### config.mk
export PLATFORM = ihp-sg13g2
export DESIGN_NAME = alu_dispatch_flat
export DESIGN_NICKNAME = d
export VERILOG_FILES = /design/src/rtl/alu_dispatch_if.sv /design/src/rtl/alu_dispatch.sv /design/src/flat_wrapper.sv
export SDC_FILE = /design/constraint.sdc
export NUM_CORES = 1
export LEC_CHECK = 0
export ABC_AREA = 1
export BUFFER_PORTS_ARGS = -buffer_cell sg13g2_buf_2
export CAP_MARGIN = 20
export CORE_ASPECT_RATIO = 0.9
export CORE_MARGIN = 18
export CORE_UTILIZATION = 25
export CTS_CLUSTER_DIAMETER = 100
export CTS_CLUSTER_SIZE = 8
export DETAILED_ROUTE_END_ITERATION = 8
export MAX_ROUTING_LAYER = Metal4
export REMOVE_ABC_BUFFERS = 1
export SETUP_SLACK_MARGIN = 0.3
export SYNTH_ARGS = -nofsm -noshare
export SYNTH_HDL_FRONTEND = slang
export SYNTH_SLANG_ARGS = --single-unit
### constraint.sdc
create_clock -name clk -period 1.6 [get_ports clk]
set_input_delay 0.24 -clock clk [delete_from_list [all_inputs] [get_ports clk]]
set_output_delay 0.24 -clock clk [all_outputs]
set_load 0.03 [all_outputs]
### src/rtl/alu_dispatch_if.sv
// Handshake bundle for the ALU dispatch stage: decoded-instruction input side
// and the in1/in2/alu_c output side feeding the ALU.
interface alu_dispatch_if #(
  parameter int WIDTH = 64
);
  logic             in_valid;
  logic             in_ready;
  logic [1:0]       aluop;
  logic [2:0]       funct3;
  logic             funct7_b30;
  logic             alu_src;
  logic [WIDTH-1:0] rs1_val;
  logic [WIDTH-1:0] rs2_val;
  logic [WIDTH-1:0] imm;

  logic             out_valid;
  logic             out_ready;
  logic [WIDTH-1:0] in1;
  logic [WIDTH-1:0] in2;
  logic [3:0]       alu_c;

  // The dispatch stage itself: consumes decoded entries, produces ALU operands.
  modport slave (
    input  in_valid, aluop, funct3, funct7_b30, alu_src, rs1_val, rs2_val, imm,
    output in_ready,
    output out_valid, in1, in2, alu_c,
    input  out_ready
  );

  // The surrounding pipeline: upstream decoder plus the downstream ALU consumer.
  modport master (
    output in_valid, aluop, funct3, funct7_b30, alu_src, rs1_val, rs2_val, imm,
    input  in_ready,
    input  out_valid, in1, in2, alu_c,
    output out_ready
  );
endinterface

### src/rtl/alu_dispatch.sv
// Operand/control dispatch ahead of the 64-bit ALU: decodes ALUOp/funct into
// alu_c, picks operand B, and queues legal entries in a small FIFO.
module alu_dispatch #(
  parameter  int WIDTH = 64,
  parameter  int DEPTH = 4,
  parameter  int CNTW  = 8,
  localparam int PW    = $clog2(DEPTH)
) (
  input  logic            clk,
  input  logic            rst_n,
  input  logic            flush_i,
  alu_dispatch_if.slave   bus,
  output logic            illegal_o,
  output logic [CNTW-1:0] illegal_cnt_o,
  output logic [PW:0]     count_o
);

  localparam logic [PW:0] FULL = (PW + 1)'(DEPTH);

  typedef struct packed {
    logic [WIDTH-1:0] a;
    logic [WIDTH-1:0] b;
    logic [3:0]       c;
  } entry_t;

  entry_t          mem_q [DEPTH];
  logic [PW-1:0]   wr_ptr_q, wr_ptr_d;
  logic [PW-1:0]   rd_ptr_q, rd_ptr_d;
  logic [PW:0]     count_q, count_d;
  logic            illegal_q, illegal_d;
  logic [CNTW-1:0] illegal_cnt_q, illegal_cnt_d;

  logic            dec_ok;
  logic [3:0]      dec_c;
  logic [WIDTH-1:0] op_b;
  logic            accept, push, pop;
  entry_t          head;

  always_comb begin
    dec_c  = 4'b0000;
    dec_ok = 1'b1;
    case (bus.aluop)
      2'b00: dec_c = 4'b0010;
      2'b01: dec_c = 4'b0110;
      2'b10: begin
        case (bus.funct3)
          // addi shares funct3=000 with add/sub but bit 30 is immediate data there
          3'b000:  dec_c = (bus.funct7_b30 && !bus.alu_src) ? 4'b0110 : 4'b0010;
          3'b111:  dec_c = 4'b0000;
          3'b110:  dec_c = 4'b0001;
          default: dec_ok = 1'b0;
        endcase
      end
      default: dec_ok = 1'b0;
    endcase
  end

  assign op_b         = bus.alu_src ? bus.imm : bus.rs2_val;
  assign bus.in_ready = (count_q < FULL);
  assign accept       = bus.in_valid && bus.in_ready;
  assign push         = accept && dec_ok && !flush_i;
  assign pop          = bus.out_valid && bus.out_ready && !flush_i;

  always_comb begin
    count_d  = count_q;
    wr_ptr_d = wr_ptr_q;
    rd_ptr_d = rd_ptr_q;
    if (flush_i) begin
      count_d  = '0;
      wr_ptr_d = '0;
      rd_ptr_d = '0;
    end else begin
      if (push) wr_ptr_d = wr_ptr_q + 1'b1;
      if (pop)  rd_ptr_d = rd_ptr_q + 1'b1;
      case ({push, pop})
        2'b10:   count_d = count_q + 1'b1;
        2'b01:   count_d = count_q - 1'b1;
        default: count_d = count_q;
      endcase
    end
  end

  // Illegal entries are reported even during a flush; the counter sticks at all-ones.
  always_comb begin
    illegal_d     = accept && !dec_ok;
    illegal_cnt_d = illegal_cnt_q;
    if (illegal_d && (illegal_cnt_q != {CNTW{1'b1}}))
      illegal_cnt_d = illegal_cnt_q + 1'b1;
  end

  always_ff @(posedge clk or negedge rst_n) begin
    if (!rst_n) begin
      count_q       <= '0;
      wr_ptr_q      <= '0;
      rd_ptr_q      <= '0;
      illegal_q     <= 1'b0;
      illegal_cnt_q <= '0;
    end else begin
      count_q       <= count_d;
      wr_ptr_q      <= wr_ptr_d;
      rd_ptr_q      <= rd_ptr_d;
      illegal_q     <= illegal_d;
      illegal_cnt_q <= illegal_cnt_d;
    end
  end

  always_ff @(posedge clk) begin
    if (push)
      mem_q[wr_ptr_q] <= '{a: bus.rs1_val, b: op_b, c: dec_c};
  end

  assign head          = mem_q[rd_ptr_q];
  assign bus.out_valid = (count_q != '0);
  assign bus.in1       = bus.out_valid ? head.a : '0;
  assign bus.in2       = bus.out_valid ? head.b : '0;
  assign bus.alu_c     = bus.out_valid ? head.c : 4'b0000;

  assign illegal_o     = illegal_q;
  assign illegal_cnt_o = illegal_cnt_q;
  assign count_o       = count_q;

endmodule

### src/flat_wrapper.sv
// flat-port wrapper written by rule: the top's interface ports become plain ports
module alu_dispatch_flat 
#(
  parameter  int WIDTH = 64,
  parameter  int DEPTH = 4,
  parameter  int CNTW  = 8,
  localparam int PW    = $clog2(DEPTH)
)
  (clk, rst_n, flush_i, illegal_o, illegal_cnt_o, count_o, bus_in_valid, bus_aluop, bus_funct3, bus_funct7_b30, bus_alu_src, bus_rs1_val, bus_rs2_val, bus_imm, bus_in_ready, bus_out_valid, bus_in1, bus_in2, bus_alu_c, bus_out_ready);
  alu_dispatch_if #(.WIDTH(WIDTH)) bus_i ();
  input  logic clk;
  input  logic rst_n;
  input  logic flush_i;
  output logic illegal_o;
  output logic [CNTW-1:0] illegal_cnt_o;
  output logic [PW:0] count_o;
  input wire logic [$bits(bus_i.in_valid)-1:0] bus_in_valid;
  input wire logic [$bits(bus_i.aluop)-1:0] bus_aluop;
  input wire logic [$bits(bus_i.funct3)-1:0] bus_funct3;
  input wire logic [$bits(bus_i.funct7_b30)-1:0] bus_funct7_b30;
  input wire logic [$bits(bus_i.alu_src)-1:0] bus_alu_src;
  input wire logic [$bits(bus_i.rs1_val)-1:0] bus_rs1_val;
  input wire logic [$bits(bus_i.rs2_val)-1:0] bus_rs2_val;
  input wire logic [$bits(bus_i.imm)-1:0] bus_imm;
  output wire logic [$bits(bus_i.in_ready)-1:0] bus_in_ready;
  output wire logic [$bits(bus_i.out_valid)-1:0] bus_out_valid;
  output wire logic [$bits(bus_i.in1)-1:0] bus_in1;
  output wire logic [$bits(bus_i.in2)-1:0] bus_in2;
  output wire logic [$bits(bus_i.alu_c)-1:0] bus_alu_c;
  input wire logic [$bits(bus_i.out_ready)-1:0] bus_out_ready;
  assign bus_i.in_valid = bus_in_valid;
  assign bus_i.aluop = bus_aluop;
  assign bus_i.funct3 = bus_funct3;
  assign bus_i.funct7_b30 = bus_funct7_b30;
  assign bus_i.alu_src = bus_alu_src;
  assign bus_i.rs1_val = bus_rs1_val;
  assign bus_i.rs2_val = bus_rs2_val;
  assign bus_i.imm = bus_imm;
  assign bus_in_ready = bus_i.in_ready;
  assign bus_out_valid = bus_i.out_valid;
  assign bus_in1 = bus_i.in1;
  assign bus_in2 = bus_i.in2;
  assign bus_alu_c = bus_i.alu_c;
  assign bus_i.out_ready = bus_out_ready;
  alu_dispatch #(.WIDTH(WIDTH), .DEPTH(DEPTH), .CNTW(CNTW)) u_core (.clk(clk), .rst_n(rst_n), .flush_i(flush_i), .bus(bus_i), .illegal_o(illegal_o), .illegal_cnt_o(illegal_cnt_o), .count_o(count_o));
endmodule
==> summary.md, run 1 <==
| Metric | Value |
|---|---|
| Unrepaired setup endpoints after global routing | `true` |
| Largest family of logic cells by synthesized area | `compound AO/OA/AOI/OAI gates` |
| First-pass GRT wire length | `164 mm` |
| Flop2flop setup slack | `0 ns` |
| Power Density | `864 nW/um^2` |
| Period Utilization, post-route | `1.06` |
| Final WL | `112 mm` |
| Max-fanout violation count | `1` |
| Worst Tran Pin Value | `0.375 ns` |
| Area growth, synth to finish | `50.6%` |
| Warnings, synthesis | `1` |
| HP Class | `primary input to register` |
| Number of antenna violations at the first check in global routing | `0` |
| Mux cell area share after synthesis | `0.0757` |
| Layout cell share with drive strength beyond 1 | `0.249` |
| Flops & latches, synth | `540` |
| Minimum clock period | `1.70 ns` |
| Main synth FF type | `dfrbpq_1` |
| Total grt overflow | `0` |
| Commonest cells after routing, fill and taps aside | `dfrbpq_1 (535), tiehi (524), o21ai_1 (463)` |
| Port-buffer cells | `348` |
| Global-route usage over all layers | `0.0857` |
| Final Setup Violations | `50` |
| Drc violations | `0` |
| Buf+Inv Stages, Crit Path | `8` |
| H-tree Lvls | `4` |
| Critical-path top delay cell | `dfrbpq_2` |
| Root buffer cell | `buf_16` |
| MaxCap Viol Count | `0` |
| Syn Area/Cell | `16.9 um^2` |
| CP max stage delay | `0.23 ns` |
| Die span in y | `449 um` |
| Placed cell count | `3914` |
| Worst Min Path Start | `bus_aluop[1]` |
| Worst path top cell family by delay | `buffers and inverters` |
| Fin Hold WS | `0.192 ns` |
| Via density | `5.33` |
| CTS tree | `built` |
| Reg2reg end | `u_core.mem_q[0][51]` |
| Status | `finished with violations` |
| Hpwl dp | `82.2 mm` |
| Worst setup slack after layout | `-0.0994 ns` |
| R2R cell count | `14` |
| Xor/xnor cell area share of the yosys netlist | `0.00184` |
| Post-Syn Area | `47500 um^2` |
| Fin nets | `4371` |
| DIE AREA | `223000 um^2` |
| Slew HR | `0.850` |
| WHS Path Cells | `3` |
| Hold endpoint | `u_core.illegal_o` |
| Slew Viols, Final | `0` |
| Final Hold Fails | `0` |
| Worst Skew | `0.0252 ns` |
| Syn Inst Count | `2813` |
| R2R Path Start | `u_core.count_o[2]` |
| 1st-pass router iterations | `5` |
| Clock latency on the worst-skew pair | `0.37 ns` |
| Compound-gate portion of the synthesized area | `0.179` |
| Rows | `109` |
| GPL Wtd Cong | `0.621` |
| Core area | `189000 um^2` |
| # clock sinks | `540` |
| WP data arrival | `1.46 ns` |
| Critical Path Start Type | `register` |
| Post-synth cell types | `28` |
| Num CTS Buffers | `86` |
| Leakage | `8050 nW` |
| Via count | `22300` |
| Max frequency | `588 MHz` |
| Critical path cell sequence | `inv_4, buf_16, buf_16, buf_16, buf_16, buf_16, buf_1, a21oi_2, o21ai_1, a21oi_2, buf_8` |
| Worst IR drop on VDD | `12400 uV` |
| Fillcell total | `11400` |
| Worst Setup End Kind | `output port` |
| Finished Layout Cells | `4181` |
| Kind of critical path | `register to output port` |
| Iter 0 DRT Violations | `1075` |
| Die X | `495 um` |
| Reg clk slew, reported paths | `0.03 ns` |
| Register area share after synthesis | `0.557` |
| Antenna diodes | `0` |
| Leading cell type in the layout, fill and taps excluded | `dfrbpq_1` |
| Vias in the first global route | `22900` |
| Starting Density | `0.251` |
| Top Ports | `350` |
| Worst-path maximum fanout | `8` |
| Largest net degree at the start of global routing | `17` |
| Failing checks | `max-fanout violations, negative setup slack` |
| CP dominant cell by count | `buf_16` |
| Critical path data required time | `1.36 ns` |
| Final ANT Viol Nets | `0` |
| Tapcell count | `0` |
| Post-DR wirelength/cell | `26.7 um` |
| Post-synthesis simple-gate area fraction | `0.105` |
| Maximum clock insertion buffer count | `3` |
-- cells by family after synthesis --
kind of cell    Yosys count
compound gates          933
simple gates            633
flops                   540
buf+inv                 501
mux                     198
xor+xnor                  6
other cells               2
-- Yosys cell counts (2+ instances only) --
cell      instances  area, um^2
dfrbpq_1        540       26500
a21oi_1         468        4250
nand2b_1        129        1170
nand2_1         277        2010
mux2_1          198        3590
nor3_1            4        36.3
buf_2            56         508
nor2_1          142        1030
xnor2_1           5        72.6
nand2_2           2        21.8
buf_8            26         613
nor2b_1           3        27.2
buf_4            24         348
inv_1           281        1530
buf_1           113         820
a21oi_2           2        29.0
nand3_1          70         635
o21ai_1         463        4200
-- worst register-to-register path: stages, from the launching register on --
cell and delay (ns):
dfrbpq_2 0.20, buf_8 0.08, nor2b_2 0.07, nand4_1 0.12
buf_2 0.11, buf_1 0.07, buf_1 0.07, buf_1 0.06
buf_2 0.07, nor2_2 0.09, buf_8 0.14, buf_8 0.11
buf_16 0.07, buf_1 0.07, mux2_1 0.16
-- state kept, by name, summed over array words and instances (netlist names) --
signal	cells
u_core.rd_ptr_q	2
u_core.count_o	3
u_core.illegal_cnt_o	8
u_core.wr_ptr_q	2
u_core.mem_q	524
u_core.illegal_o	1
-- worst max path at each step --
stage / startpoint / endpoint / slack [ns] / cells past startpoint
6_report: u_core.rd_ptr_q[0] / bus_in1[40] / -0.1 / 11
5_1_grt: u_core.rd_ptr_q[0] / bus_in1[40] / -0.34 / 11
4_1_cts: u_core.rd_ptr_q[0] / bus_in1[53] / -0.18 / 9
3_5_place_dp: bus_funct3[0] / u_core.mem_q[2][85] / -0.52 / 14
3_3_place_gp: bus_funct3[0] / u_core.mem_q[0][76] / -0.07 / 11
2_1_floorplan: u_core.rd_ptr_q[0] / bus_in1[62] / -6.03 / 3
-- power by group --
| group | total (mW) | internal (mW) | switching [mW] |
|---|---|---|---|
| registers | 26.0 | 24.8 | 1.27 |
| logic | 22.5 | 11.6 | 10.8 |
| clock network | 13.2 | 8.85 | 4.35 |
-- routing by layer --
metal | track usage | vias up | part of all wire | wire length, um
Metal4 | 0.000351 | 0 | 0.015 | 1720
Metal2 | 0.150 | 9974 | 0.55 | 60900
Metal1 | - | 12000 | - | -
Metal5 | - | - | 0 | 0
Metal3 | 0.103 | 301 | 0.44 | 48900
-- area by class of cell --
cell class              count  area, um^2  area share
repair buffers            962       16900       0.236
tie cells                 525        3810      0.0533
inverters                 282        1560      0.0218
clock buffers              98        4420      0.0619
multi-input cells        1770       18300       0.256
flip-flops and latches    540       26500       0.370
clock inverters             4        30.8    0.000432
-- stage by stage --
step	util	worst slack [ns]	TNS (ns)	total power, mW	instance area (um^2)
global route	0.378	-0.339	-38.60	64.4	71500
global placement	0.302	-0.0713	-2.95	41.0	57100
floorplan	-	-6.03	-2454.11	35.2	49000
CTS	0.360	-0.182	-13.72	59.2	68000
finish	0.378	-0.0994	-1.79	61.7	71500
detailed placement	0.302	-0.521	-8.13	41.3	57200
-- timing repair --
item,in CTS,in global routing
gates resized for setup,630,270
setup endpoints to repair,628,637
pin swaps,123,95
setup buffers,66,32
endpoints found under the hold margin,32,96
hold buffers,32,35
No activity file was read; power rests on OpenSTA's default activity.
==> run 2, diff against run 1 <==
clock period = 1.5 ns   (was 1.6 ns; I/O delays follow)
==> summary.md, run 2 (synthesis results as in run 1) <==
| Metric | Value |
|---|---|
| Status | `finished with violations (unchanged)` |
| Failing checks | `max-fanout violations, negative setup slack (unchanged)` |
| 1st-pass router iterations | `5 (unchanged)` |
| Starting Density | `0.251 (unchanged)` |
| Leakage | `8030 nW (was 8050 nW)` |
| Kind of critical path | `register to output port (unchanged)` |
| Total grt overflow | `0 (unchanged)` |
| Setup_tns | `-8.81 ns (was -1.79 ns)` |
| MaxCap Viol Count | `0 (unchanged)` |
| Leading cell type in the layout, fill and taps excluded | `dfrbpq_1 (unchanged)` |
| Period Utilization, post-route | `1.10` |
| Max reg flops | `524 (unchanged)` |
| Share of the core filled with cells | `0.383 (was 0.378)` |
| Top Ports | `350 (unchanged)` |
| First-pass GRT wire length | `162 mm (was 164 mm)` |
| Number of antenna violations at the first check in global routing | `0 (unchanged)` |
| Core area | `189000 um^2 (unchanged)` |
| Num CTS Buffers | `88 (was 86)` |
| Antenna diodes | `0 (unchanged)` |
| Fillcell total | `11400 (about the same)` |
| Max frequency | `607 MHz` |
| H-tree Lvls | `4 (unchanged)` |
| Clock latency on the worst-skew pair | `0.35 ns (was 0.37 ns)` |
| Critical Path Start Type | `register (unchanged)` |
| Iter 0 DRT Violations | `1143 (was 1075)` |
| Critical path data required time | `1.27 ns (was 1.36 ns)` |
| Post-DR wirelength/cell | `26.7 um (about the same)` |
| Via count | `22200 (was 22300)` |
| Finished Layout Cells | `4165 (was 4181)` |
| Reg clk slew, reported paths | `0.02 ns (was 0.03 ns)` |
| Final ANT Viol Nets | `0 (unchanged)` |
| Fin Hold WS | `0.119 ns (was 0.192 ns)` |
| Overall Power | `66.8 mW (was 61.7 mW)` |
| Maximum clock insertion buffer count | `3 (unchanged)` |
| Via density | `5.33 (about the same)` |
| Tapcell count | `0 (unchanged)` |
| Drc violations | `0 (unchanged)` |
| Root buffer cell | `buf_16 (unchanged)` |
| Hpwl dp | `82.1 mm (was 82.2 mm)` |
| Max-fanout violation count | `1 (unchanged)` |
| Layout cell share with drive strength beyond 1 | `0.272 (was 0.249)` |
| Worst-path maximum fanout | `7 (was 8)` |
| Rows | `109 (unchanged)` |
| Worst Tran Pin Value | `0.415 ns (was 0.375 ns)` |
| GPL Wtd Cong | `0.621 (about the same)` |
| Final Setup Violations | `189 (was 50)` |
| Die span in y | `449 um (unchanged)` |
| Worst setup slack after layout | `-0.147 ns (was -0.0994 ns)` |
| Vias in the first global route | `23000 (was 22900)` |
| Die X | `495 um (unchanged)` |
| Slew HR | `0.834 (was 0.850)` |
| Commonest cells after routing, fill and taps aside | `dfrbpq_1 (535), tiehi (524), o21ai_1 (463) (unchanged)` |
| Worst Skew | `0.00907 ns (was 0.0252 ns)` |
| Final WL | `111 mm (was 112 mm)` |
| Power Density | `923 nW/um^2 (was 864 nW/um^2)` |
| Fin nets | `4353 (was 4371)` |
| Most flops, register | `u_core.mem_q (unchanged)` |
| Worst Setup End Kind | `output port (unchanged)` |
| Global-route usage over all layers | `0.0842 (was 0.0857)` |
| CTS tree | `built (unchanged)` |
| Worst IR drop on VDD | `37700 uV (was 12400 uV)` |
| WP data arrival | `1.42 ns (was 1.46 ns)` |
| Area growth, synth to finish | `52.4% (was 50.6%)` |
| Largest net degree at the start of global routing | `17 (unchanged)` |
| Port-buffer cells | `348 (unchanged)` |
| HP Class | `primary input to register (unchanged)` |
| Unrepaired setup endpoints after global routing | `true (unchanged)` |
| Minimum clock period | `1.65 ns` |
| # clock sinks | `540 (unchanged)` |
| DIE AREA | `223000 um^2 (unchanged)` |
| Slew Viols, Final | `0 (unchanged)` |
| Placed cell count | `3891 (was 3914)` |
| Final Hold Fails | `0 (unchanged)` |
-- run 2: cell count changes in the layout (fill, tap and decap cells not counted), sizes merged --
cell and delta:
inv +2, buf -17, dlygate4sd3 -1
-- run 2: where the power goes --
group | internal (mW) | total [mW] | switching [mW]
Combinational | 12.9 | 24.6 | 11.6
Sequential | 26.4 | 27.8 | 1.40
Clock | 9.65 | 14.4 | 4.72
Total | 49.0 | 66.8 | 17.8
-- run 2: per-layer routing --
| metal | wire [um] | global-route usage | up-vias |
|---|---|---|---|
| Metal1 | - | - | 12000 |
| Metal3 | 48000 | 0.102 | 309 |
| Metal4 | 1720 | 0.000166 | 0 |
| Metal5 | 0 | - | - |
| Metal2 | 61300 | 0.146 | 9929 |
-- run 2: stage by stage --
step	cell area [um^2]	setup slack [ns]
final	72300	-0.147
after global routing	72300	-0.337
after CTS	65900	-0.211
after detailed placement	57600	-0.367
after global placement	57600	-0.210
after floorplan	49000	-6.11
-- run 2: area by class of cell --
type	instances	area, um^2	share of cell area
clock buffer	100	4510	0.0624
inverter	282	1560	0.0215
clock inverter	6	49.0	0.000677
timing repair buffer	942	17300	0.240
multi-input combinational	1770	18600	0.257
tie	525	3810	0.0527
sequential	540	26500	0.366
-- run 2: worst paths after layout --
check,from,to,slack [ns],cells past startpoint
min reg2reg,u_core.mem_q[1][96],u_core.mem_q[1][96],0.28,2
min in group asynchronous,rst_n,u_core.illegal_cnt_o[4],0.43,2
max in group asynchronous,rst_n,u_core.wr_ptr_q[1],0.74,3
max reg2reg,u_core.count_o[2],u_core.mem_q[0][9],-0.06,13
max,u_core.count_o[2],bus_in2[49],-0.15,10
min,bus_out_ready,u_core.rd_ptr_q[0],0.12,3
-- run 2: repair_timing --
action / 4_1_cts / 5_1_grt
setup endpoints to repair: 662 / 667
hold endpoints to repair: 56 / 11
setup buffers: 31 / 71
pin swaps: 93 / 80
hold buffers: 55 / 11
cloned: 0 / 0
gates resized for setup: 356 / 617
-- run 2: critical path, cell delays in order, from the launching register on --
cell	delay, ns
dfrbpq_2	0.20
inv_2	0.04
nand3_1	0.18
inv_4	0.11
buf_16	0.11
buf_16	0.08
buf_16	0.06
buf_16	0.07
buf_1	0.08
a21oi_2	0.05
buf_8	0.10
==> run 3, diff against run 2 <==
--- a/constraint.sdc
+++ b/constraint.sdc
@@ -3,2 +3,2 @@
 set_output_delay 0.225 -clock clk [all_outputs]
-set_load 0.03 [all_outputs]
+set_load 0.05 [all_outputs]
==> summary.md, run 3 (synthesis results as in run 1) <==
| Metric | Value |
|---|---|
| Status | `finished with violations (unchanged)` |
| Failing checks | `max-fanout violations, negative setup slack (unchanged)` |
| Port-buffer cells | `348 (unchanged)` |
| WL Metal4 | `1.72 mm (about the same)` |
| Final ANT Viol Nets | `0 (unchanged)` |
| First-pass GRT wire length | `165 mm (was 162 mm)` |
| Die span in y | `449 um (unchanged)` |
| Largest net degree at the start of global routing | `17 (unchanged)` |
| Worst Tran Pin Value | `0.420 ns (was 0.415 ns)` |
| GPL Wtd Cong | `0.620 (was 0.621)` |
| H-tree Lvls | `4 (unchanged)` |
| Buf+Inv Stages, Crit Path | `6 (was 8)` |
| Drc violations | `0 (unchanged)` |
| Area growth, synth to finish | `51.4% (was 52.4%)` |
| Worst-path maximum fanout | `8 (was 7)` |
| Vias in the first global route | `23100 (was 23000)` |
| Clock latency on the worst-skew pair | `0.36 ns (was 0.35 ns)` |
| HP Class | `primary input to register (unchanged)` |
| Leading cell type in the layout, fill and taps excluded | `dfrbpq_1 (unchanged)` |
| CP dominant cell by count | `buf_8 (was buf_16)` |
| Critical path origin | `u_core.rd_ptr_q[0] (was u_core.count_o[2])` |
| Post-DR wirelength/cell | `26.8 um (was 26.7 um)` |
| Critical Path Start Type | `register (unchanged)` |
| Worst IR drop on VDD | `18900 uV (was 37700 uV)` |
| DRT Metal2 WL | `61.0 mm (was 61.3 mm)` |
| Number of antenna violations at the first check in global routing | `0 (unchanged)` |
| Unrepaired setup endpoints after global routing | `true (unchanged)` |
| MaxCap Viol Count | `0 (unchanged)` |
| Root buffer cell | `buf_16 (unchanged)` |
| Critical-path top delay cell | `dfrbpq_2 (unchanged)` |
| Tapcell count | `0 (unchanged)` |
| Worst Setup End Kind | `output port (unchanged)` |
| Slew Viols, Final | `0 (unchanged)` |
| DP Area | `57400 um^2 (was 57600 um^2)` |
| Max-fanout violation count | `1 (unchanged)` |
| Final WL | `111 mm (about the same)` |
| Die X | `495 um (unchanged)` |
| Via density | `5.36 (was 5.33)` |
| Overall Power | `69.8 mW (was 66.8 mW)` |
| Via count | `22100 (was 22200)` |
| Final Setup Violations | `113 (was 189)` |
| CTS tree | `built (unchanged)` |
| Starting Density | `0.251 (unchanged)` |
| Placed cell count | `3889 (was 3891)` |
| Minimum clock period | `1.61 ns (was 1.65 ns)` |
| Finished Layout Cells | `4135 (was 4165)` |
| Worst Skew | `0.0174 ns (was 0.00907 ns)` |
| Layout cell share with drive strength beyond 1 | `0.264 (was 0.272)` |
| Num CTS Buffers | `89 (was 88)` |
| Worst Min Path Start | `bus_rs1_val[50] (was bus_out_ready)` |
| Antenna diodes | `0 (unchanged)` |
| Power Density | `971 nW/um^2 (was 923 nW/um^2)` |
| Leakage | `8030 nW (about the same)` |
| Slew HR | `0.832 (was 0.834)` |
| Critical path cell sequence | `inv_4, buf_16, buf_8, buf_2, buf_8, nand2b_1, nand3_1, a21oi_2, buf_8 (was inv_2, nand3_1, inv_4, buf_16, buf_16, buf_16, buf_16, buf_1, a21oi_2, buf_8)` |
| Metal3 Routed Length | `47.9 mm (was 48.0 mm)` |
| # clock sinks | `540 (unchanged)` |
| Most flops, register | `u_core.mem_q (unchanged)` |
| Global-route usage over all layers | `0.0858 (was 0.0842)` |
| CP max stage delay | `0.22 ns (was 0.20 ns)` |
| Commonest cells after routing, fill and taps aside | `dfrbpq_1 (535), tiehi (524), o21ai_1 (463) (unchanged)` |
| Core area | `189000 um^2 (unchanged)` |
| Rows | `109 (unchanged)` |
| WP data arrival | `1.38 ns (was 1.42 ns)` |
| Pre-CTS WS | `-0.311 ns (was -0.367 ns)` |
| Critical path data required time | `1.27 ns (about the same)` |
| R2R Path Start | `u_core.count_o[2] (unchanged)` |
| Worst path top cell family by delay | `buffers and inverters (unchanged)` |
| Final Hold Fails | `0 (unchanged)` |
| Top Layer Used | `Metal4 (unchanged)` |
| Total grt overflow | `0 (unchanged)` |
| Fin nets | `4322 (was 4353)` |
| 1st-pass router iterations | `5 (unchanged)` |
| DIE AREA | `223000 um^2 (unchanged)` |
| Max reg flops | `524 (unchanged)` |
| Max frequency | `622 MHz (was 607 MHz)` |
| Final instance area | `71800 um^2 (was 72300 um^2)` |
| Kind of critical path | `register to output port (unchanged)` |
| Top Ports | `350 (unchanged)` |
| Worst setup slack after layout | `-0.107 ns (was -0.147 ns)` |
| Period Utilization, post-route | `1.07 (was 1.10)` |
| Hpwl dp | `82.5 mm (was 82.1 mm)` |
| Iter 0 DRT Violations | `1000 (was 1143)` |
| Reg clk slew, reported paths | `0.02 ns (about the same)` |
| Maximum clock insertion buffer count | `3 (unchanged)` |
run 3: layout make-up:
class / count / area [um^2]
Fill cell: 11400 / 117000
Sequential cell: 540 / 26500
Multi-Input combinational cell: 1770 / 18600
Timing Repair Buffer: 910 / 16800
Clock buffer: 102 / 4600
Tie cell: 525 / 3810
Inverter: 282 / 1560
Clock inverter: 6 / 39.9
run 3: routing by layer:
metal	global-route usage	up-vias
Metal1	-	11900
Metal2	0.152	9952
Metal3	0.101	288
Metal4	0.000684	0
Metal5	-	-
run 3: power by group:
part	total [mW]	internal, mW	switching [mW]
combinational	27.5	13.5	13.9
clock	14.5	9.83	4.71
sequential	27.8	26.4	1.35
run 3: path summary, 6_finish.rpt:
path / endpoint / slack, ns / depth (start not counted)
max in group asynchronous: u_core.wr_ptr_q[1] / 0.76 / 3
hold reg to reg: u_core.mem_q[1][104] / 0.28 / 2
hold / removal: u_core.mem_q[2][118] / 0.08 / 3
setup / recovery: bus_in1[52] / -0.11 / 9
setup reg to reg: u_core.mem_q[0][67] / 0.04 / 11
min in group asynchronous: u_core.illegal_cnt_o[4] / 0.42 / 2
run 3: worst register-to-register path, stage delays in order, from the launching register on:
cell	delay, ns
dfrbpq_2	0.19
buf_8	0.08
nor2b_2	0.06
buf_1	0.08
nand4_1	0.15
buf_2	0.13
nor2_2	0.07
buf_1	0.08
buf_4	0.12
buf_4	0.12
buf_1	0.10
mux2_1	0.16
run 3: repair_timing:
item	CTS	global route
setup buffers	39	36
resized for setup	779	210
setup endpoints to repair	649	667
endpoints found under the hold margin	61	5
pin swaps	120	109
hold buffers	60	3
run 3: per-stage QoR:
stage                util  hold slack [ns]   TNS, ns
global route        0.380         0.000601    -39.80
floorplan               -            0.266  -2533.79
global placement    0.303            0.275    -15.91
CTS                 0.367          0.00263    -19.20
detailed placement  0.304            0.278    -26.79
finish              0.380           0.0789     -4.34
